The PDK used here is ASAP7 with modified .lib files: the timing, capacitance and power values were changed, while the .lef, .gds and wire RC files are unchanged. All results below are for the modified .lib, and differ from what the original PDK gives.

### config.mk
export PLATFORM = asap7
export DESIGN_NAME = uart_rx
export DESIGN_NICKNAME = d
export VERILOG_FILES = /design/src/rtl/uart_pkg.sv /design/src/rtl/sync_2ff.sv /design/src/rtl/uart_rx.sv
export SDC_FILE = /design/constraint.sdc
export NUM_CORES = 1
export LEC_CHECK = 0
export ABC_AREA = 1
export BUFFER_PORTS_ARGS = -buffer_cell BUFx2_ASAP7_75t_R
export CORE_MARGIN = 1
export CORE_UTILIZATION = 40
export CORNER = WC
export DETAILED_ROUTE_END_ITERATION = 10
export SLEW_MARGIN = 10
export SYNTH_ARGS = -nofsm -noshare
export SYNTH_HDL_FRONTEND = slang
export SYNTH_SLANG_ARGS = --single-unit
export WC_NLDM_LIB_FILES = /design/modified/asap7sc7p5t_AO_RVT_SS_nldm_211120.lib /design/modified/asap7sc7p5t_INVBUF_RVT_SS_nldm_220122.lib /design/modified/asap7sc7p5t_OA_RVT_SS_nldm_211120.lib /design/modified/asap7sc7p5t_SIMPLE_RVT_SS_nldm_211120.lib /design/modified/asap7sc7p5t_SEQ_RVT_SS_nldm_220123.lib
### constraint.sdc
# times in ps, capacitances in fF
create_clock -name clk -period 480 [get_ports clk]
set_clock_uncertainty 5 [all_clocks]
set_input_delay 96 -clock clk [delete_from_list [all_inputs] [get_ports clk]]
set_output_delay 96 -clock clk [all_outputs]
set_load 2 [all_outputs]
### src/rtl/uart_pkg.sv
// Shared UART definitions: frame width, bit-period helper and receiver state encoding.
// Used by both the receive and transmit paths.
package uart_pkg;

  localparam int unsigned DATA_BITS = 8;

  typedef enum logic [1:0] {IDLE, START, DATA, STOP} rx_state_e;

  // Clock cycles per bit period, truncated.
  function automatic int unsigned calc_cpb(input int unsigned clock_frequency,
                                           input int unsigned baud_rate);
    return clock_frequency / baud_rate;
  endfunction

endpackage

### src/rtl/sync_2ff.sv
// Generic two-flop synchronizer for a single asynchronous bit.
// The reset value is a parameter so idle-high pins do not glitch out of reset.
module sync_2ff #(
  parameter logic RESET_VALUE = 1'b0
) (
  input  logic clk,
  input  logic rst_n,
  input  logic d,
  output logic q
);

  logic meta_q;
  logic sync_q;

  always_ff @(posedge clk or negedge rst_n) begin
    if (!rst_n) begin
      meta_q <= RESET_VALUE;
      sync_q <= RESET_VALUE;
    end else begin
      meta_q <= d;
      sync_q <= meta_q;
    end
  end

  assign q = sync_q;

endmodule

### src/rtl/uart_rx.sv
// 8N1 UART receiver, LSB first, idle-high line. Bytes leave on a valid/ready port;
// frame_err and overrun are single-cycle status pulses.
module uart_rx
  import uart_pkg::*;
#(
  parameter int unsigned CLOCK_FREQUENCY = 100_000_000,
  parameter int unsigned BAUD_RATE       = 115200
) (
  input  logic                 clk,
  input  logic                 rst_n,
  input  logic                 rxd,
  output logic [DATA_BITS-1:0] data,
  output logic                 valid,
  input  logic                 ready,
  output logic                 frame_err,
  output logic                 overrun
);

  localparam int unsigned CPB   = calc_cpb(CLOCK_FREQUENCY, BAUD_RATE);
  localparam int unsigned HALF  = CPB / 2;
  localparam int unsigned CNT_W = (CPB > 1) ? $clog2(CPB) : 1;
  localparam logic [CNT_W-1:0] CNT_LAST = CNT_W'(CPB - 1);
  localparam logic [CNT_W-1:0] CNT_HALF = CNT_W'(HALF - 1);

  if (CPB < 4) begin : g_cpb_check
    $error("uart_rx: CLOCK_FREQUENCY / BAUD_RATE must be at least 4");
  end

  logic                 rxd_s;
  logic                 rxd_prev_q;
  rx_state_e            state_q, state_d;
  logic [CNT_W-1:0]     cnt_q, cnt_d;
  logic [2:0]           bit_q, bit_d;
  logic [DATA_BITS-1:0] shift_q, shift_d;
  logic                 stop_done;
  logic                 cnt_wrap;
  logic [DATA_BITS-1:0] data_q;
  logic                 valid_q, frame_err_q, overrun_q;

  sync_2ff #(
    .RESET_VALUE(1'b1)
  ) u_sync (
    .clk  (clk),
    .rst_n(rst_n),
    .d    (rxd),
    .q    (rxd_s)
  );

  assign cnt_wrap = (cnt_q == CNT_LAST);

  always_comb begin
    state_d   = state_q;
    cnt_d     = cnt_q;
    bit_d     = bit_q;
    shift_d   = shift_q;
    stop_done = 1'b0;
    unique case (state_q)
      IDLE: begin
        cnt_d = '0;
        bit_d = '0;
        // Edge-triggered so a held-low (break) line cannot restart a frame.
        if (rxd_prev_q && !rxd_s) state_d = START;
      end
      START: begin
        if (cnt_q == CNT_HALF) begin
          cnt_d   = '0;
          state_d = rxd_s ? IDLE : DATA;
        end else begin
          cnt_d = cnt_q + 1'b1;
        end
      end
      DATA: begin
        cnt_d = cnt_wrap ? '0 : cnt_q + 1'b1;
        if (cnt_wrap) begin
          shift_d = {rxd_s, shift_q[DATA_BITS-1:1]};
          bit_d   = bit_q + 3'd1;
          if (bit_q == 3'(DATA_BITS - 1)) state_d = STOP;
        end
      end
      STOP: begin
        cnt_d = cnt_wrap ? '0 : cnt_q + 1'b1;
        if (cnt_wrap) begin
          stop_done = 1'b1;
          state_d   = IDLE;
        end
      end
      default: state_d = IDLE;
    endcase
  end

  always_ff @(posedge clk or negedge rst_n) begin
    if (!rst_n) begin
      state_q    <= IDLE;
      cnt_q      <= '0;
      bit_q      <= '0;
      shift_q    <= '0;
      rxd_prev_q <= 1'b1;
    end else begin
      state_q    <= state_d;
      cnt_q      <= cnt_d;
      bit_q      <= bit_d;
      shift_q    <= shift_d;
      rxd_prev_q <= rxd_s;
    end
  end

  // A full output register keeps its byte; a newer one is dropped and flagged.
  always_ff @(posedge clk or negedge rst_n) begin
    if (!rst_n) begin
      data_q      <= '0;
      valid_q     <= 1'b0;
      frame_err_q <= 1'b0;
      overrun_q   <= 1'b0;
    end else begin
      frame_err_q <= stop_done & ~rxd_s;
      overrun_q   <= stop_done & rxd_s & valid_q & ~ready;
      if (stop_done && rxd_s && (!valid_q || ready)) begin
        data_q  <= shift_q;
        valid_q <= 1'b1;
      end else if (valid_q && ready) begin
        valid_q <= 1'b0;
      end
    end
  end

  assign data      = data_q;
  assign valid     = valid_q;
  assign frame_err = frame_err_q;
  assign overrun   = overrun_q;

endmodule

### asap7_excerpts/config.mk
# Excerpt of asap7/config.mk
# A value set with ?= is a default, which the design's own settings replace.
export DONT_USE_CELLS          = *x1p*_ASAP7* *xp*_ASAP7*
export DONT_USE_CELLS          += SDF* ICG*
export PLACE_DENSITY ?= 0.60
export MIN_ROUTING_LAYER       ?= M2
export MIN_CLK_ROUTING_LAYER   ?= M4
export MAX_ROUTING_LAYER       ?= M7
### asap7_excerpts/tech.lef
# Excerpt of asap7/lef/asap7_tech_1x_201209.lef
LAYER M1
  TYPE ROUTING ;
  DIRECTION VERTICAL ;
  PITCH 0.036 ;
  WIDTH 0.018 ;
END M1
LAYER M2
  TYPE ROUTING ;
  DIRECTION HORIZONTAL ;
  WIDTH 0.018 ;
  PITCH 0.045 0.036 ;
END M2
LAYER M3
  TYPE ROUTING ;
  DIRECTION VERTICAL ;
  PITCH 0.036 ;
  WIDTH 0.018 ;
END M3
LAYER M4
  TYPE ROUTING ;
  DIRECTION HORIZONTAL ;
  PITCH 0.048 ;
  WIDTH 0.024 ;
END M4
LAYER M5
  TYPE ROUTING ;
  DIRECTION VERTICAL ;
  PITCH 0.048 ;
  WIDTH 0.024 ;
END M5
LAYER M6
  TYPE ROUTING ;
  DIRECTION HORIZONTAL ;
  PITCH 0.064 ;
  WIDTH 0.032 ;
END M6
LAYER M7
  TYPE ROUTING ;
  DIRECTION VERTICAL ;
  PITCH 0.064 ;
  WIDTH 0.032 ;
  TYPE ROUTING ;
  DIRECTION VERTICAL ;
END M7
# Excerpt of asap7/lef/asap7sc7p5t_28_R_1x_220121a.lef
SITE asap7sc7p5t
  CLASS CORE ;
  SIZE 0.054 BY 0.270 ;
END asap7sc7p5t
### asap7_excerpts/setRC.tcl
# Excerpt of asap7/setRC.tcl
# kohm/um and fF/um, for estimates until the routed wires are extracted.
set_layer_rc -layer M2 -resistance 4.62311E-02 -capacitance 1.84542E-01
set_layer_rc -layer M3 -resistance 3.63251E-02 -capacitance 1.53955E-01
set_layer_rc -layer M4 -resistance 2.03083E-02 -capacitance 1.89434E-01
set_layer_rc -layer M5 -resistance 1.93005E-02 -capacitance 1.71593E-01
set_layer_rc -layer M6 -resistance 1.18619E-02 -capacitance 1.76146E-01
set_layer_rc -layer M7 -resistance 1.25311E-02 -capacitance 1.47030E-01
set_wire_rc -signal -resistance 3.23151E-02 -capacitance 1.73323E-01
set_wire_rc -clock -resistance 5.13971E-02 -capacitance 1.44549E-01
### asap7_excerpts/modified/cells.lib
/* Modified .lib (not the original ASAP7 values) */
/* An excerpt, not the whole library; the values are the modified ones that the flow read. It holds,
   for a selection of cell families, the type with the most instances after synthesis of the first
   run. Some cells of the worst setup path after layout of the first run are included. Some of that
   path's arcs have their delay table, with only the index points near the path's slews and loads.
   Where several tables fit an arc's edges, the slowest sets its delay; tables that set no delay on
   this path are left out. The other tables are samples, cut to their first index points. All files
   have the units and conditions of the first. Everything else is left out. */
/* /design/modified/asap7sc7p5t_AO_RVT_SS_nldm_211120.lib (modified) */
library (asap7sc7p5t_AO_RVT_SS_nldm_211120) {
  delay_model : table_lookup;
  capacitive_load_unit (1,ff);
  leakage_power_unit : "1pW";
  time_unit : "1ps";
  voltage_unit : "1V";
  nom_voltage : 0.63;
  lu_table_template (delay_template_7x7_x1) {
    variable_1 : input_net_transition;
    variable_2 : total_output_net_capacitance;
  }
  cell (AO21x1_ASAP7_75t_R) {
    area : 0.08748;
    leakage_power () {
      value : 973.298;
    }
    pin (Y) {
      direction : output;
      function : "(A1 * A2) + (B)";
      max_capacitance : 46.08;
      timing () {
        related_pin : "A1";
        timing_sense : positive_unate;
        timing_type : combinational;
        cell_rise (delay_template_7x7_x1) {
          index_1 ("5, 10, 20");
          index_2 ("0.72, 1.44, 2.88");
          values ( \
            "14.2276, 17.2552, 22.8331", \
            "14.9557, 17.985, 23.5622", \
            "16.3639, 19.3735, 24.9524" \
          );
        }
      }
    }
    pin (A1) {
      direction : input;
      capacitance : 0.514506;
      rise_capacitance : 0.514506;
      fall_capacitance : 0.50706;
    }
    pin (A2) {
      direction : input;
      capacitance : 0.528252;
      rise_capacitance : 0.528014;
      fall_capacitance : 0.528252;
    }
    pin (B) {
      direction : input;
      capacitance : 0.529141;
      rise_capacitance : 0.525341;
      fall_capacitance : 0.529141;
    }
  }
}
/* /design/modified/asap7sc7p5t_INVBUF_RVT_SS_nldm_220122.lib (modified) */
library (asap7sc7p5t_INVBUF_RVT_SS_nldm_211120) {
  lu_table_template (delay_template_7x7_x1) {
    variable_1 : input_net_transition;
    variable_2 : total_output_net_capacitance;
  }
  cell (BUFx6f_ASAP7_75t_R) {
    area : 0.1458;
    leakage_power () {
      value : 3168.32;
    }
    pin (Y) {
      direction : output;
      function : "A";
      max_capacitance : 184.32;
      timing () {
        related_pin : "A";
        timing_sense : positive_unate;
        timing_type : combinational;
        cell_rise (delay_template_7x7_x1) {
          index_1 ("5, 10, 20");
          index_2 ("2.88, 5.76");
          values ( \
            "11.2934, 13.3767", \
            "12.3395, 14.4582", \
            "14.3497, 16.4156" \
          );
        }
      }
    }
    pin (A) {
      direction : input;
      capacitance : 1.05209;
      rise_capacitance : 1.05209;
      fall_capacitance : 1.05094;
    }
  }
  cell (INVx1_ASAP7_75t_R) {
    area : 0.04374;
    leakage_power () {
      value : 396.008;
    }
    pin (Y) {
      direction : output;
      function : "!A";
      max_capacitance : 46.08;
    }
    pin (A) {
      direction : input;
      capacitance : 0.503526;
      rise_capacitance : 0.503526;
      fall_capacitance : 0.502957;
    }
  }
  cell (INVx2_ASAP7_75t_R) {
    area : 0.05832;
    pin (Y) {
      direction : output;
      function : "!A";
      max_capacitance : 92.16;
      timing () {
        related_pin : "A";
        timing_sense : negative_unate;
        timing_type : combinational;
        cell_fall (delay_template_7x7_x1) {
          index_1 ("10, 20");
          index_2 ("1.44, 2.88, 5.76");
          values ( \
            "8.70635, 11.9606, 18.4371", \
            "11.6555, 15.4522, 21.9063" \
          );
        }
      }
    }
    pin (A) {
      direction : input;
      capacitance : 0.965143;
      rise_capacitance : 0.965143;
      fall_capacitance : 0.963655;
    }
  }
}
/* /design/modified/asap7sc7p5t_OA_RVT_SS_nldm_211120.lib (modified) */
library (asap7sc7p5t_OA_RVT_SS_nldm_211120) {
  lu_table_template (delay_template_7x7_x1) {
    variable_1 : input_net_transition;
    variable_2 : total_output_net_capacitance;
  }
  power_lut_template (power_template_7x7_x1) {
    variable_1 : input_transition_time;
    variable_2 : total_output_net_capacitance;
  }
  cell (OAI21x1_ASAP7_75t_R) {
    area : 0.11664;
    leakage_power () {
      value : 1221.89;
    }
    pin (Y) {
      direction : output;
      function : "(!A1 * !A2) + (!B)";
      max_capacitance : 46.08;
      timing () {
        related_pin : "B";
        timing_sense : negative_unate;
        timing_type : combinational;
        when : "(!A1 * A2)";
        cell_rise (delay_template_7x7_x1) {
          index_1 ("5, 10, 20");
          index_2 ("0.72, 1.44, 2.88");
          values ( \
            "4.58813, 5.96238, 8.64181", \
            "5.60118, 6.96881, 9.6731", \
            "7.35112, 9.01516, 11.7089" \
          );
        }
      }
      internal_power () {
        related_pin : "B";
        when : "(!A1 * A2)";
        rise_power (power_template_7x7_x1) {
          index_1 ("5, 10, 20");
          index_2 ("0.72, 1.44, 2.88");
          values ( \
            "0.158791, 0.160778, 0.162521", \
            "0.155968, 0.157951, 0.160762", \
            "0.152162, 0.154833, 0.156706" \
          );
        }
      }
    }
    pin (A1) {
      direction : input;
      capacitance : 0.874004;
      rise_capacitance : 0.874004;
      fall_capacitance : 0.865708;
    }
    pin (A2) {
      direction : input;
      capacitance : 0.743212;
      rise_capacitance : 0.743212;
      fall_capacitance : 0.741624;
    }
    pin (B) {
      direction : input;
      capacitance : 0.992426;
      rise_capacitance : 0.991644;
      fall_capacitance : 0.992426;
    }
  }
}
/* /design/modified/asap7sc7p5t_SIMPLE_RVT_SS_nldm_211120.lib (modified) */
library (asap7sc7p5t_SIMPLE_RVT_SS_nldm_211120) {
  lu_table_template (delay_template_7x7_x1) {
    variable_1 : input_net_transition;
    variable_2 : total_output_net_capacitance;
  }
  power_lut_template (power_template_7x7_x1) {
    variable_1 : input_transition_time;
    variable_2 : total_output_net_capacitance;
  }
  cell (AND2x2_ASAP7_75t_R) {
    area : 0.08748;
    leakage_power () {
      value : 2484.31;
    }
    pin (Y) {
      direction : output;
      function : "(A * B)";
      max_capacitance : 92.16;
      timing () {
        related_pin : "A";
        timing_sense : positive_unate;
        timing_type : combinational;
        cell_rise (delay_template_7x7_x1) {
          index_1 ("5, 10, 20");
          index_2 ("1.44, 2.88");
          values ( \
            "23.5152, 28.2303", \
            "24.7002, 29.413", \
            "26.8771, 31.5752" \
          );
        }
      }
    }
    pin (A) {
      direction : input;
      capacitance : 0.51462;
      rise_capacitance : 0.51462;
      fall_capacitance : 0.502727;
    }
    pin (B) {
      direction : input;
      capacitance : 0.563946;
      rise_capacitance : 0.563371;
      fall_capacitance : 0.563946;
    }
  }
  cell (NAND2x1_ASAP7_75t_R) {
    area : 0.08748;
    leakage_power () {
      value : 550.746;
    }
    pin (Y) {
      direction : output;
      function : "(!A) + (!B)";
      max_capacitance : 46.08;
      internal_power () {
        related_pin : "B";
        rise_power (power_template_7x7_x1) {
          index_1 ("5, 10");
          index_2 ("0.72, 1.44, 2.88");
          values ( \
            "0.116125, 0.119758, 0.1224", \
            "0.111356, 0.115904, 0.119054" \
          );
        }
      }
    }
    pin (A) {
      direction : input;
      capacitance : 0.82316;
      rise_capacitance : 0.82316;
      fall_capacitance : 0.794254;
    }
    pin (B) {
      direction : input;
      capacitance : 0.822755;
      rise_capacitance : 0.822673;
      fall_capacitance : 0.822755;
    }
  }
  cell (NAND2x2_ASAP7_75t_R) {
    area : 0.1458;
    pin (Y) {
      direction : output;
      function : "(!A) + (!B)";
      max_capacitance : 92.16;
      timing () {
        related_pin : "A";
        timing_sense : negative_unate;
        timing_type : combinational;
        cell_rise (delay_template_7x7_x1) {
          index_1 ("20, 40, 80");
          index_2 ("1.44, 2.88, 5.76");
          values ( \
            "11.0865, 13.7189, 18.8855", \
            "14.8009, 17.8362, 23.12", \
            "19.8857, 24.0649, 30.8716" \
          );
        }
      }
    }
    pin (A) {
      direction : input;
      capacitance : 1.59419;
      rise_capacitance : 1.59419;
      fall_capacitance : 1.53999;
    }
    pin (B) {
      direction : input;
      capacitance : 1.70075;
      rise_capacitance : 1.70075;
      fall_capacitance : 1.69869;
    }
  }
  cell (NAND3x1_ASAP7_75t_R) {
    area : 0.16038;
    pin (Y) {
      direction : output;
      function : "(!A) + (!B) + (!C)";
      max_capacitance : 46.08;
      timing () {
        related_pin : "A";
        timing_sense : negative_unate;
        timing_type : combinational;
        cell_rise (delay_template_7x7_x1) {
          index_1 ("20, 40");
          index_2 ("2.88, 5.76, 11.52, 23.04");
          values ( \
            "18.6971, 29.0748, 49.4276, 89.9833", \
            "22.6024, 33.1467, 53.5502, 94.1077" \
          );
        }
      }
    }
    pin (A) {
      direction : input;
      capacitance : 1.07272;
      rise_capacitance : 1.07174;
      fall_capacitance : 1.07272;
    }
    pin (B) {
      direction : input;
      capacitance : 1.04229;
      rise_capacitance : 1.04229;
      fall_capacitance : 1.00326;
    }
    pin (C) {
      direction : input;
      capacitance : 0.996159;
      rise_capacitance : 0.996159;
      fall_capacitance : 0.949488;
    }
  }
  cell (NOR2x2_ASAP7_75t_R) {
    area : 0.1458;
    leakage_power () {
      value : 1812.39;
    }
    pin (Y) {
      direction : output;
      function : "(!A * !B)";
      max_capacitance : 92.16;
      timing () {
        related_pin : "B";
        timing_sense : negative_unate;
        timing_type : combinational;
        cell_fall (delay_template_7x7_x1) {
          index_1 ("20, 40");
          index_2 ("5.76, 11.52");
          values ( \
            "21.5104, 33.0011", \
            "27.6204, 39.0298" \
          );
        }
      }
    }
    pin (A) {
      direction : input;
      capacitance : 2.35317;
      rise_capacitance : 2.2861;
      fall_capacitance : 2.35317;
    }
    pin (B) {
      direction : input;
      capacitance : 2.50539;
      rise_capacitance : 2.50539;
      fall_capacitance : 2.50211;
    }
  }
  cell (OR3x1_ASAP7_75t_R) {
    area : 0.08748;
    leakage_power () {
      value : 769.114;
    }
    pin (Y) {
      direction : output;
      function : "(A) + (B) + (C)";
      max_capacitance : 46.08;
      timing () {
        related_pin : "A";
        timing_sense : positive_unate;
        timing_type : combinational;
        cell_rise (delay_template_7x7_x1) {
          index_1 ("5, 10");
          index_2 ("0.72, 1.44");
          values ( \
            "10.7804, 13.5115", \
            "11.7578, 14.5023" \
          );
        }
      }
    }
    pin (A) {
      direction : input;
      capacitance : 0.719424;
      rise_capacitance : 0.719424;
      fall_capacitance : 0.718455;
    }
    pin (B) {
      direction : input;
      capacitance : 0.669283;
      rise_capacitance : 0.660645;
      fall_capacitance : 0.669283;
    }
    pin (C) {
      direction : input;
      capacitance : 0.669965;
      rise_capacitance : 0.658262;
      fall_capacitance : 0.669965;
    }
  }
  cell (TIEHIx1_ASAP7_75t_R) {
    area : 0.04374;
    leakage_power () {
      value : 1.07209;
    }
    pin (H) {
      direction : output;
      function : "1";
    }
  }
  cell (XOR2x2_ASAP7_75t_R) {
    area : 0.16038;
    leakage_power () {
      value : 1974.92;
    }
    pin (Y) {
      direction : output;
      function : "(A * !B) + (!A * B)";
      max_capacitance : 92.16;
      timing () {
        related_pin : "A";
        timing_sense : positive_unate;
        timing_type : combinational;
        when : "!B";
        cell_rise (delay_template_7x7_x1) {
          index_1 ("5, 10, 20");
          index_2 ("1.44, 2.88, 5.76");
          values ( \
            "17.1702, 20.3438, 25.812", \
            "17.9273, 21.0942, 26.5585", \
            "19.2315, 22.3983, 27.8538" \
          );
        }
      }
    }
    pin (A) {
      direction : input;
      capacitance : 0.720167;
      rise_capacitance : 0.665981;
      fall_capacitance : 0.720167;
    }
    pin (B) {
      direction : input;
      capacitance : 0.765983;
      rise_capacitance : 0.765983;
      fall_capacitance : 0.759179;
    }
  }
}
/* /design/modified/asap7sc7p5t_SEQ_RVT_SS_nldm_220123.lib (modified) */
library (asap7sc7p5t_SEQ_RVT_SS_nldm_220123) {
  lu_table_template (delay_template_7x7) {
    variable_1 : input_net_transition;
    variable_2 : total_output_net_capacitance;
  }
  power_lut_template (passive_power_template_7x1) {
    variable_1 : input_transition_time;
  }
  cell (DFFASRHQNx1_ASAP7_75t_R) {
    area : 0.37908;
    leakage_power () {
      value : 4364.79;
    }
    pin (QN) {
      direction : output;
      function : "IQN";
      max_capacitance : 46.08;
      timing () {
        related_pin : "CLK";
        timing_sense : non_unate;
        timing_type : rising_edge;
        cell_fall (delay_template_7x7) {
          index_1 ("20, 40");
          index_2 ("1.44, 2.88, 5.76");
          values ( \
            "65.7085, 75.5088, 89.6848", \
            "70.4725, 80.2794, 94.4458" \
          );
        }
      }
    }
    pin (CLK) {
      direction : input;
      capacitance : 0.420963;
      rise_capacitance : 0.420963;
      fall_capacitance : 0.420394;
      internal_power () {
        when : "(!D * !RESETN * !SETN * !QN)";
        rise_power (passive_power_template_7x1) {
          index_1 ("5, 10");
          values ( \
            "0.171937, 0.170664" \
          );
        }
      }
    }
    pin (D) {
      direction : input;
      capacitance : 0.511977;
      rise_capacitance : 0.511977;
      fall_capacitance : 0.506042;
    }
    pin (RESETN) {
      direction : input;
      capacitance : 0.682904;
      rise_capacitance : 0.682904;
      fall_capacitance : 0.680034;
    }
    pin (SETN) {
      direction : input;
      capacitance : 0.995618;
      rise_capacitance : 0.995618;
      fall_capacitance : 0.995123;
    }
    ff (IQN,IQNN) {
      clear : "!SETN";
      clocked_on : "CLK";
      next_state : "!D";
      preset : "!RESETN";
    }
  }
}
The following results are with the modified .lib, not the original.
### Cells and area after synthesis of the first run, for the excerpt's cell types

Cells by type
* DFFASRHQNx1: number 37, area of all instances 14.026 µm²
* OAI21x1: number 30, area of all instances 3.499 µm²
* INVx1: number 23, area of all instances 1.006 µm²
* NAND2x1: number 13, area of all instances 1.137 µm²
* AO21x1: number 10, area of all instances 0.875 µm²
* OR3x1: number 8, area of all instances 0.700 µm²
* NOR2x2: number 6, area of all instances 0.875 µm²
* INVx2: number 5, area of all instances 0.292 µm²
* XOR2x2: number 4, area of all instances 0.642 µm²
* NAND3x1: number 3, area of all instances 0.481 µm²
* AND2x2: number 3, area of all instances 0.262 µm²
* NAND2x2: number 2, area of all instances 0.292 µm²
* BUFx6f: number 1, area of all instances 0.146 µm²
* TIEHIx1: number 1, area of all instances 0.044 µm²
* types not in the excerpt (12): number 29, area of all instances 3.412 µm²
* total: number 175, area of all instances 27.687 µm²

### Worst setup path after layout of the first run, arc by arc

With extracted wires. A load is pins plus wire; the timer also models wire resistance, so a delay can differ from the table's value at that load.

* path type: register to register
* clock arrival at the launching flip-flop: 40.7 ps

Arc by arc
* DFFASRHQNx1: timing arc CLK to QN, edges rise to fall, wire delay to the input 0.0 ps, slew at the input 29.9 ps, load capacitance 5.45 fF, arc delay 90.4 ps, output arrival 131.0 ps
* NAND2x2: timing arc A to Y, edges fall to rise, wire delay to the input 0.3 ps, slew at the input 59.7 ps, load capacitance 1.74 fF, arc delay 18.0 ps, output arrival 149.4 ps
* INVx2: timing arc A to Y, edges rise to fall, wire delay to the input 0.1 ps, slew at the input 18.7 ps, load capacitance 1.96 fF, arc delay 12.5 ps, output arrival 162.0 ps
* NAND3x2: timing arc C to Y, edges fall to rise, wire delay to the input 0.2 ps, slew at the input 13.3 ps, load capacitance 4.70 fF, arc delay 19.0 ps, output arrival 181.1 ps
* NOR2x2: timing arc B to Y, edges rise to fall, wire delay to the input 0.3 ps, slew at the input 28.9 ps, load capacitance 5.90 fF, arc delay 24.2 ps, output arrival 205.6 ps
* NAND3x1: timing arc A to Y, edges fall to rise, wire delay to the input 0.4 ps, slew at the input 31.8 ps, load capacitance 8.07 fF, arc delay 38.9 ps, output arrival 244.9 ps
* OAI21x1: timing arc A2 to Y, edges rise to fall, wire delay to the input 0.8 ps, slew at the input 75.8 ps, load capacitance 1.07 fF, arc delay 14.8 ps, output arrival 260.4 ps
* OAI21x1: timing arc B to Y, edges fall to rise, wire delay to the input 0.1 ps, slew at the input 15.5 ps, load capacitance 0.61 fF, arc delay 6.3 ps, output arrival 266.9 ps

* arrival time: 266.9 ps
* required time: 493.9 ps
* setup slack: 227.0 ps

The following results are with the modified .lib, not the original.
==> summary.txt, run 1 <==
Setup path
  • Data arrival, critical path: 267 ps
  • Worst path required time: 494 ps
  • Cell mode on critical path: OAI21x1
  • Worst path cell trace: NAND2x2 > INVx2 > NAND3x2 > NOR2x2 > NAND3x1 > OAI21x1 > OAI21x1
  • Crit path max fanout: 9
  • Setup crit start kind: flip-flop
  • CP Capture Type: flip-flop
  • Crit Path Class: reg2reg
  • Critical path's slowest cell: DFFASRHQNx1
  • CP max stage delay: 90 ps

Synth
  • Ys async rst share: 1.00
  • Ys flop type: DFFASRHQNx1
  • Leading cell types by count after synthesis: DFFASRHQNx1 (37), OAI21x1 (30), INVx1 (23), NAND2x1 (13), AO21x1 (10)
  • Distinct cells, synth: 26
  • Sequential-to-total area share from yosys stat: 0.507
  • Mean post-synth cell area: 0.158 µm²
  • Synth area leader: DFFASRHQNx1
  • Mapped Cells: 175
  • Ys Warns: 1
  • Synthesized area: 27.7 µm²
  • Synth top area cells: DFFASRHQNx1 (51%), OAI21x1 (13%), NAND2x1 (4.1%)
  • Seq cells post-synth: 37
  • Most numerous cell in the Yosys netlist: DFFASRHQNx1
  • Proportion of netlist area held by the largest area contributor: 0.507

Placement
  • HPWL after detailed placement: 287 µm
  • IO Port Bufs: 14
  • GP Congestion: 0.517

Clocking
  • # clock sinks: 37
  • Post_cts resized: 0
  • CTS buffer count: 5
  • Clock-pin slew on the worst setup and hold paths: 30 ps
  • Skew-Pair Late Insertion Delay: 41 ps
  • CTS Hold Bufs: 0
  • Root Buffer: BUFx2
  • Post-CTS setup buffers: 0
  • Maximum root-to-sink buffer count: 2
  • CTS tree: done
  • # H-tree levels: 2

Timing
  • Post-route minimum period: 253 ps
  • Fmax: 3950 MHz
  • Worst Tran Pin Value: 137 ps
  • Number of setup violations in the final report: 0
  • Final Slew Violations: 0
  • Tcrit/Tclk final: 0.527
  • Rel. slew slack: 0.572
  • RSZ-0062 raised after global routing: no
  • Setup TNS Final: 0 ps
  • Hold Fails Final Rpt: 0

Route
  • WL final: 377 µm
  • Via count: 1552
  • DR WL/cell: 1.30 µm
  • 1st-pass router iterations: 2
  • DR vias/cell: 5.35
  • DRC: 0
  • DRT antenna net count: 0
  • DRT iter0 DRCs: 24

Global routing
  • First-pass GRT wire length: 680 µm
  • Largest net degree at the start of global routing: 38
  • GR Overflow Total: 0
  • Tot GR Track Use: 0.0492
  • Vias in the first global route: 1516

Layout
  • Layout cell share with drive strength beyond 1: 0.248
  • N_diodes: 0
  • Multi-input gate area: 11.7 µm²
  • Post-layout util: 0.483
  • Final #Nets: 233
  • # fillers: 374
  • FF+latch area: 14.0 µm²
  • Synthesis-to-finish area growth: 16.7%

Run status
  • Status: complete, no violations

Floorplan
  • Core Area: 66.9 µm²
  • Die Y: 10.3 µm
  • FP Rows: 30
  • Top Ports: 15
  • Die width: 10.3 µm
  • Die ar.: 106 µm²
  • Initial core utilization: 0.414

Power
  • Maximum vdd ir drop: 1.12 mV
  • Final Power: 135 µW
  • Leak Pwr: 0.218 µW
  • Power per cell area: 4160 nW/µm²

Flow run
  • Max-cap check violation count: 0

Min path
  • Type of the most critical hold path: reg2reg
-- area by class of cell --
type                            count  share of cell area
Tie cell                           37              0.0501
Timing Repair Buffer               14              0.0316
Clock inverter                      3             0.00767
Multi-Input combinational cell    103               0.363
Tap cell                           60              0.0542
Inverter                           31              0.0478
Clock buffer                        5              0.0113
Sequential cell                    37               0.434
-- registers in the layout, summed over array words and instances, names as in the netlist --
register / flops
overrun: 1
data: 8
state_q: 2
bit_q: 3
rxd_prev_q: 1
u_sync.q: 1
u_sync.meta_q: 1
valid: 1
frame_err: 1
cnt_q: 10
shift_q: 8
-- power by group --
group / internal (µW) / switching [µW] / leakage [µW]
clock: 10.0 / 23.7 / 0.00482
combinational: 19.0 / 31.2 / 0.136
sequential: 41.0 / 9.48 / 0.0766
total: 70.0 / 64.4 / 0.218
-- placed cells by master, fill, tap and decap left out, types with 2 or more instances in the layout --
cell          n
OA21x2        3
AO21x1       10
INVx2         5
OR2x2         5
NAND2x1      13
NOR2x2        6
DFFASRHQNx1  37
XOR2x2        4
INVx1        23
OR4x1         3
TIEHIx1      37
NOR2x1        3
NAND2x2       2
BUFx2        19
OAI21x1      30
NAND3x2       2
AOI21x1       5
AND2x2        3
XNOR2x2       2
INVx3         3
OR3x1         8
NAND3x1       3
INVx4         2
-- metrics by stage --
step	hold slack, ps	cell area, µm²	instances	setup WS [ps]
floorplan	41.4	29.3	211	249
CTS	42.2	32.3	290	224
detailed placement	42.9	31.7	282	231
global route	39.7	32.3	290	216
finish	41.5	32.3	290	227
global placement	41.8	31.7	282	232
-- path summary, 6_finish.rpt --
kind | start | end | slack [ps] | depth (start not counted)
min | u_sync.meta_q | u_sync.q | 41 | 1
max in group asynchronous | rst_n | rxd_prev_q | 342 | 1
max reg2reg | cnt_q[3] | data[7] | 227 | 7
min reg2reg | u_sync.meta_q | u_sync.q | 41 | 1
min in group asynchronous | rst_n | cnt_q[2] | 73 | 1
max | cnt_q[3] | data[7] | 227 | 7
-- routing by layer --
layer	global-route usage	vias to the layer above	wire, µm
M4	0.0161	10	19
M5	0.0164	0	9
M1	-	627	-
M2	0.112	871	165
M3	0.0958	44	182
M7	0	-	0
M6	0	0	0
-- critical path, delay by kind of cell (launching register included) --
kind | cells | cell delay [ps]
AO/OA/AOI/OAI | 2 | 21
buffers and inverters | 1 | 13
flip-flops | 1 | 90
AND/OR/NAND/NOR | 4 | 100
-- cell families after synthesis --
group                  synth area share
flip-flops                        0.507
other                           0.00158
buffers and inverters            0.0679
AO/OA/AOI/OAI                     0.196
XOR/XNOR                         0.0348
AND/OR/NAND/NOR                   0.193
Note: power is estimated with default switching activity, not from simulation.
==> run 2: changes to the inputs <==
Settings changed: ABC_AREA 1 to 0.
Clock period 480 ps to 230 ps, I/O delays scaled along.
The following results are with the modified .lib, not the original.
==> summary.txt, run 2 <==
Run status
  • Status: finished, violations left
  • Violated checks: negative setup slack

Floorplan
  • FP Rows: 31
  • Die Y: 10.6 µm
  • Top Ports: 15
  • Initial core utilization: 0.413
  • Die width: 10.6 µm
  • Core Area: 71.0 µm²
  • Die ar.: 111 µm²

Min path
  • Worst hold start: rxd
  • Type of the most critical hold path: in2reg

Route
  • WL M4: 36 µm
  • 1st-pass router iterations: 2
  • Wire length on M2: 203 µm
  • DR vias/cell: 6.09
  • DRT iter0 DRCs: 16
  • WL M3: 255 µm
  • Via count: 2039
  • DR WL/cell: 1.50 µm
  • DRT antenna net count: 0
  • WL final: 503 µm
  • DRC: 0

Global routing
  • GR Overflow Total: 0
  • First-pass GRT wire length: 858 µm
  • Vias in the first global route: 1757
  • Largest net degree at the start of global routing: 30
  • Tot GR Track Use: 0.0601

Timing
  • Post-route minimum period: 237 ps
  • Final setup margin: -7.05 ps
  • Number of setup violations in the final report: 20
  • Rel. slew slack: 0.660
  • Tcrit/Tclk final: 1.03
  • Hold Fails Final Rpt: 0
  • Final Slew Violations: 0
  • RSZ-0062 raised after global routing: yes
  • Hold Worst Slack: 5.86 ps
  • Fmax: 4220 MHz
  • Setup TNS Final: -112 ps
  • Worst Tran Pin Value: 109 ps

Synth
  • Ys Warns: 1
  • Synthesized area: 29.3 µm²
  • Synth area leader: DFFASRHQNx1
  • Synth top area cells: DFFASRHQNx1 (48%), AND4x1 (6.6%), AOI21x1 (6.4%)
  • Mean post-synth cell area: 0.156 µm²
  • Seq cells post-synth: 37
  • Main combinational cell family by area after synthesis: simple AND/OR/NAND/NOR gates
  • Proportion of netlist area held by the largest area contributor: 0.479
  • Most numerous cell in the Yosys netlist: DFFASRHQNx1
  • Ys flop type: DFFASRHQNx1
  • Compound-Gate Fraction of Synth Area: 0.171
  • Distinct cells, synth: 37
  • Simple-Gate Fraction of Synth Area: 0.214
  • Mapped Cells: 188
  • Leading cell types by count after synthesis: DFFASRHQNx1 (37), INVx1 (24), AND4x1 (19), AOI21x1 (16), BUFx2 (10)
  • XOR/XNOR Fraction of Synth Area: 0.0219
  • Ys async rst share: 1.00
  • Post-synthesis adder-cell area fraction: 0
  • Sequential-to-total area share from yosys stat: 0.479

Clocking
  • # clock sinks: 37
  • CTS tree: done
  • CTS buffer count: 5
  • Maximum root-to-sink buffer count: 2
  • Root Buffer: BUFx2
  • Skew-Pair Late Insertion Delay: 43 ps
  • # H-tree levels: 2
  • Clock-pin slew on the worst setup and hold paths: 32 ps

Layout
  • Most frequent cells in the layout: DFFASRHQNx1 (37), TIEHIx1 (37), BUFx3 (35)
  • Biggest register: cnt_q
  • N_diodes: 0
  • Final std cells w/o fill: 335
  • Max reg flops: 10
  • Final #Nets: 276
  • Layout cell share with drive strength beyond 1: 0.410
  • Final instance area: 37.3 µm²
  • Synthesis-to-finish area growth: 27.4%

Setup path
  • CP max stage delay: 70 ps
  • CP Capture Type: flip-flop
  • Crit path max fanout: 8
  • Critical Path End: bit_q[1]
  • RR Startpoint: cnt_q[8]
  • Setup crit start kind: flip-flop
  • Critical path's slowest cell: DFFASRHQNx1
  • Register-to-Register Path Depth: 5
  • Crit Path Class: reg2reg
  • FF-to-FF setup slack: -7 ps
  • Worst path cell trace: INVx2 > AND5x2 > BUFx6f > AND4x1 > OA211x2
  • Worst path required time: 247 ps
  • Worst reg2reg endpoint: bit_q[1]
  • Data arrival, critical path: 254 ps
  • CP Launch Point: cnt_q[8]

Placement
  • GP Congestion: 0.534
  • HPWL after detailed placement: 363 µm
  • Placed Cells: 316
  • Placed inst area: 35.2 µm²
  • IO Port Bufs: 14
  • DP Worst Slack: -9.47 ps

Flow run
  • Max-cap check violation count: 0

Power
  • Leak Pwr: 0.332 µW
  • Maximum vdd ir drop: 2.99 mV
  • Power per cell area: 8270 nW/µm²
## run 2: cell types whose count changed after synthesis, sizes merged, moves of 7 or more
cell / previous run / this run
AND4: 0 / 23
AO21: 10 / 2
BUF: 3 / 20
AOI21: 5 / 16
NAND2: 15 / 3
OAI21: 30 / 4
OA211: 0 / 7
## run 2: metal layers
metal,share of wire,track usage
M7,0,0
M6,0,0
M5,0.016,0.0133
M4,0.072,0.0194
M3,0.51,0.117
M2,0.40,0.144
## run 2: metrics by stage
stage | util | power [µW]
floorplan | - | 185
finish | 0.526 | 309
global route | 0.526 | 321
CTS | 0.524 | 311
global placement | 0.496 | 192
detailed placement | 0.496 | 193
## run 2: what timing repair did
action,CTS,global route
hold endpoints to repair,2,0
setup buffers,7,1
pin swaps,6,3
gates cloned,1,0
setup endpoints to repair,22,24
hold buffers,2,0
resized for setup,4,1
## run 2: how the worst min path moves through the flow
stage	to	slack (ps)	cells after the start
floorplan	rxd_prev_q	11	0
global placement	u_sync.q	42	1
detailed placement	u_sync.meta_q	42	1
CTS	u_sync.meta_q	4	2
global route	u_sync.meta_q	2	2
finish	u_sync.meta_q	6	2
## run 2: cell type report
type,count,area [µm²]
clock inverters,2,0.190
clock buffers,6,0.802
flip-flops and latches,37,14.0
tie cells,37,1.62
well taps,62,1.81
repair buffers,61,5.69
inverters,26,1.25
fillers,405,33.7
multi-input cells,104,11.9
## run 2: worst max-delay path, delay by kind of cell, from the launching register on
family / cells / cell delay [ps]
AOI/OAI and AO/OA: 1 / 21
and+or+nand+nor: 2 / 86
buffers and inverters: 2 / 35
DFF: 1 / 70
## run 2: cells by family (layout without fill, tap and decap cells)
| group | Yosys count | after routing |
|---|---|---|
| simple gates | 59 | 59 |
| buf+inv | 46 | 95 |
| other cells | 1 | 37 |
| flops | 37 | 37 |
| xor+xnor | 4 | 4 |
| compound gates | 41 | 41 |
## run 2: power breakdown
group          internal [µW]  switching, µW  total (µW)
clock                   51.0           53.8         105
sequential              95.6           3.86        99.6
combinational           51.6           52.4         104
total                    198            110         309
==> run 3: changes to the inputs <==
Settings changed: SETUP_SLACK_MARGIN from default to 30.0.
The following results are with the modified .lib, not the original.
==> summary.txt, run 3 (synthesis results as in run 2) <==
Run status
  • Status: finished, violations left
  • Violated checks: negative setup slack

Clocking
  • Root Buffer: BUFx2
  • Clock-pin slew on the worst setup and hold paths: 31 ps
  • # H-tree levels: 2
  • # clock sinks: 37
  • Maximum root-to-sink buffer count: 2
  • CTS buffer count: 5
  • CTS tree: done
  • Skew-Pair Late Insertion Delay: 42 ps

Global routing
  • First-pass GRT wire length: 874 µm
  • GR Layer Usage M2: 0.139
  • GR Overflow Total: 0
  • Largest net degree at the start of global routing: 38
  • Vias in the first global route: 1865
  • Tot GR Track Use: 0.0608
  • GRT busiest layer: M2
  • M4 Usage GRT: 0.0172
  • GR Layer Usage M3: 0.123

Setup path
  • Critical path's slowest cell: DFFASRHQNx1
  • Worst path cell trace: INVx2 > AND5x2 > BUFx6f > AND4x1 > OA211x2
  • Register-to-Register Path Depth: 5
  • Crit Path Class: reg2reg
  • FF-to-FF setup slack: -10 ps
  • Setup crit start kind: flip-flop
  • Worst reg2reg endpoint: bit_q[1]
  • RR Startpoint: cnt_q[8]
  • CP max stage delay: 71 ps
  • Crit path max fanout: 5
  • CP Capture Type: flip-flop
  • Data arrival, critical path: 257 ps
  • Worst path required time: 247 ps

Route
  • DRT iter0 DRCs: 31
  • WL final: 534 µm
  • DRC: 0
  • Via count: 2136
  • 1st-pass router iterations: 4
  • DR WL/cell: 1.52 µm
  • DR vias/cell: 6.07
  • DRT antenna net count: 0

Layout
  • Max reg flops: 10
  • Final instance area: 38.9 µm²
  • Most common cell after layout, fill and taps aside: BUFx3
  • Synthesis-to-finish area growth: 33.0%
  • N_diodes: 0
  • Final std cells w/o fill: 352
  • Final #Nets: 293
  • Layout cell share with drive strength beyond 1: 0.455
  • Most frequent cells in the layout: BUFx3 (55), DFFASRHQNx1 (37), TIEHIx1 (37)
  • Biggest register: cnt_q

Power
  • Clock Power Share: 0.256
  • Sw power: 115 µW
  • Power per cell area: 7580 nW/µm²
  • Leak Pwr: 0.357 µW
  • Comb power frac: 0.405
  • Int Pwr: 180 µW
  • Sw frac: 0.389
  • Maximum vdd ir drop: 2.43 mV
  • Reg power frac: 0.338

Floorplan
  • Die ar.: 111 µm²
  • Die Y: 10.6 µm
  • Initial core utilization: 0.413
  • FP Rows: 31
  • Top Ports: 15
  • Core Area: 71.0 µm²
  • Die width: 10.6 µm

Placement
  • IO Port Bufs: 14
  • DP Worst Slack: -16.6 ps
  • HPWL after detailed placement: 357 µm
  • Placed inst area: 35.2 µm²
  • GP Congestion: 0.513
  • Placed Cells: 317

Timing
  • Fmax: 4170 MHz
  • Number of setup violations in the final report: 22
  • Rel. slew slack: 0.573
  • Post-route minimum period: 240 ps
  • Final setup margin: -10.1 ps
  • RSZ-0062 raised after global routing: yes
  • Tcrit/Tclk final: 1.04
  • Final Slew Violations: 0
  • Hold Fails Final Rpt: 0
  • Setup TNS Final: -128 ps
  • Worst Tran Pin Value: 137 ps

Flow run
  • Max-cap check violation count: 0

Min path
  • Worst Hold Depth: 2
  • Worst hold start: rxd
  • Type of the most critical hold path: in2reg
  • Sink of the worst hold path: u_sync.meta_q
run 3: worst max path at each step:
stage / from / to / slack [ps] / cells after the start
6_report: cnt_q[8] / bit_q[1] / -10 / 5
5_1_grt: cnt_q[8] / bit_q[1] / -14 / 5
4_1_cts: cnt_q[1] / shift_q[5] / -8 / 6
3_5_place_dp: cnt_q[1] / shift_q[4] / -17 / 6
3_3_place_gp: cnt_q[1] / data[4] / -14 / 6
2_1_floorplan: cnt_q[1] / bit_q[1] / -21 / 6
run 3: area by class of cell:
type                    instances  area (µm²)
multi-input cells             105        12.2
tie cells                      37        1.62
clock inverters                 3       0.496
clock buffers                   5       0.365
repair buffers                 77        7.12
inverters                      26        1.30
fillers                       377        32.0
well taps                      62        1.81
flip-flops and latches         37        14.0
run 3: per-layer routing:
metal,routed length [µm],vias up,part of all wire
M3,268,107,0.50
M5,10,0,0.019
M4,38,9,0.071
M1,-,825,-
M2,216,1195,0.40
M7,0,-,0
M6,0,0,0
run 3: critical path, delay by kind of cell (launching register included):
kind	cells	cell delay, ps
AO/OA/AOI/OAI	1	21
buffers and inverters	2	33
flip-flops	1	71
AND/OR/NAND/NOR	2	90
run 3: stage by stage:
step / total power, µW / hold WS [ps] / util
global placement: 194 / 41.4 / 0.496
global route: 308 / 2.62 / 0.549
CTS: 287 / 4.83 / 0.530
detailed placement: 196 / 41.7 / 0.496
finish: 295 / 7.13 / 0.549
floorplan: 185 / 11.4 / -
run 3: power by group through the flow:
stage          clock network [µW]  registers [µW]  logic [µW]
2_1_floorplan                   0             109        76.3
3_3_place_gp                    0             103        91.5
3_5_place_dp                    0             103        92.4
4_1_cts                      78.0             100         109
5_1_grt                      82.7             100         125
6_report                     75.7            99.9         120
run 3: timing repair:
action | CTS | global route
gates resized for setup | 12 | 9
gates cloned | 3 | 1
endpoints found under the hold margin | 2 | 0
hold buffers | 2 | 0
endpoints found under the setup margin | 36 | 43
setup buffers | 9 | 12
pin swaps | 13 | 7
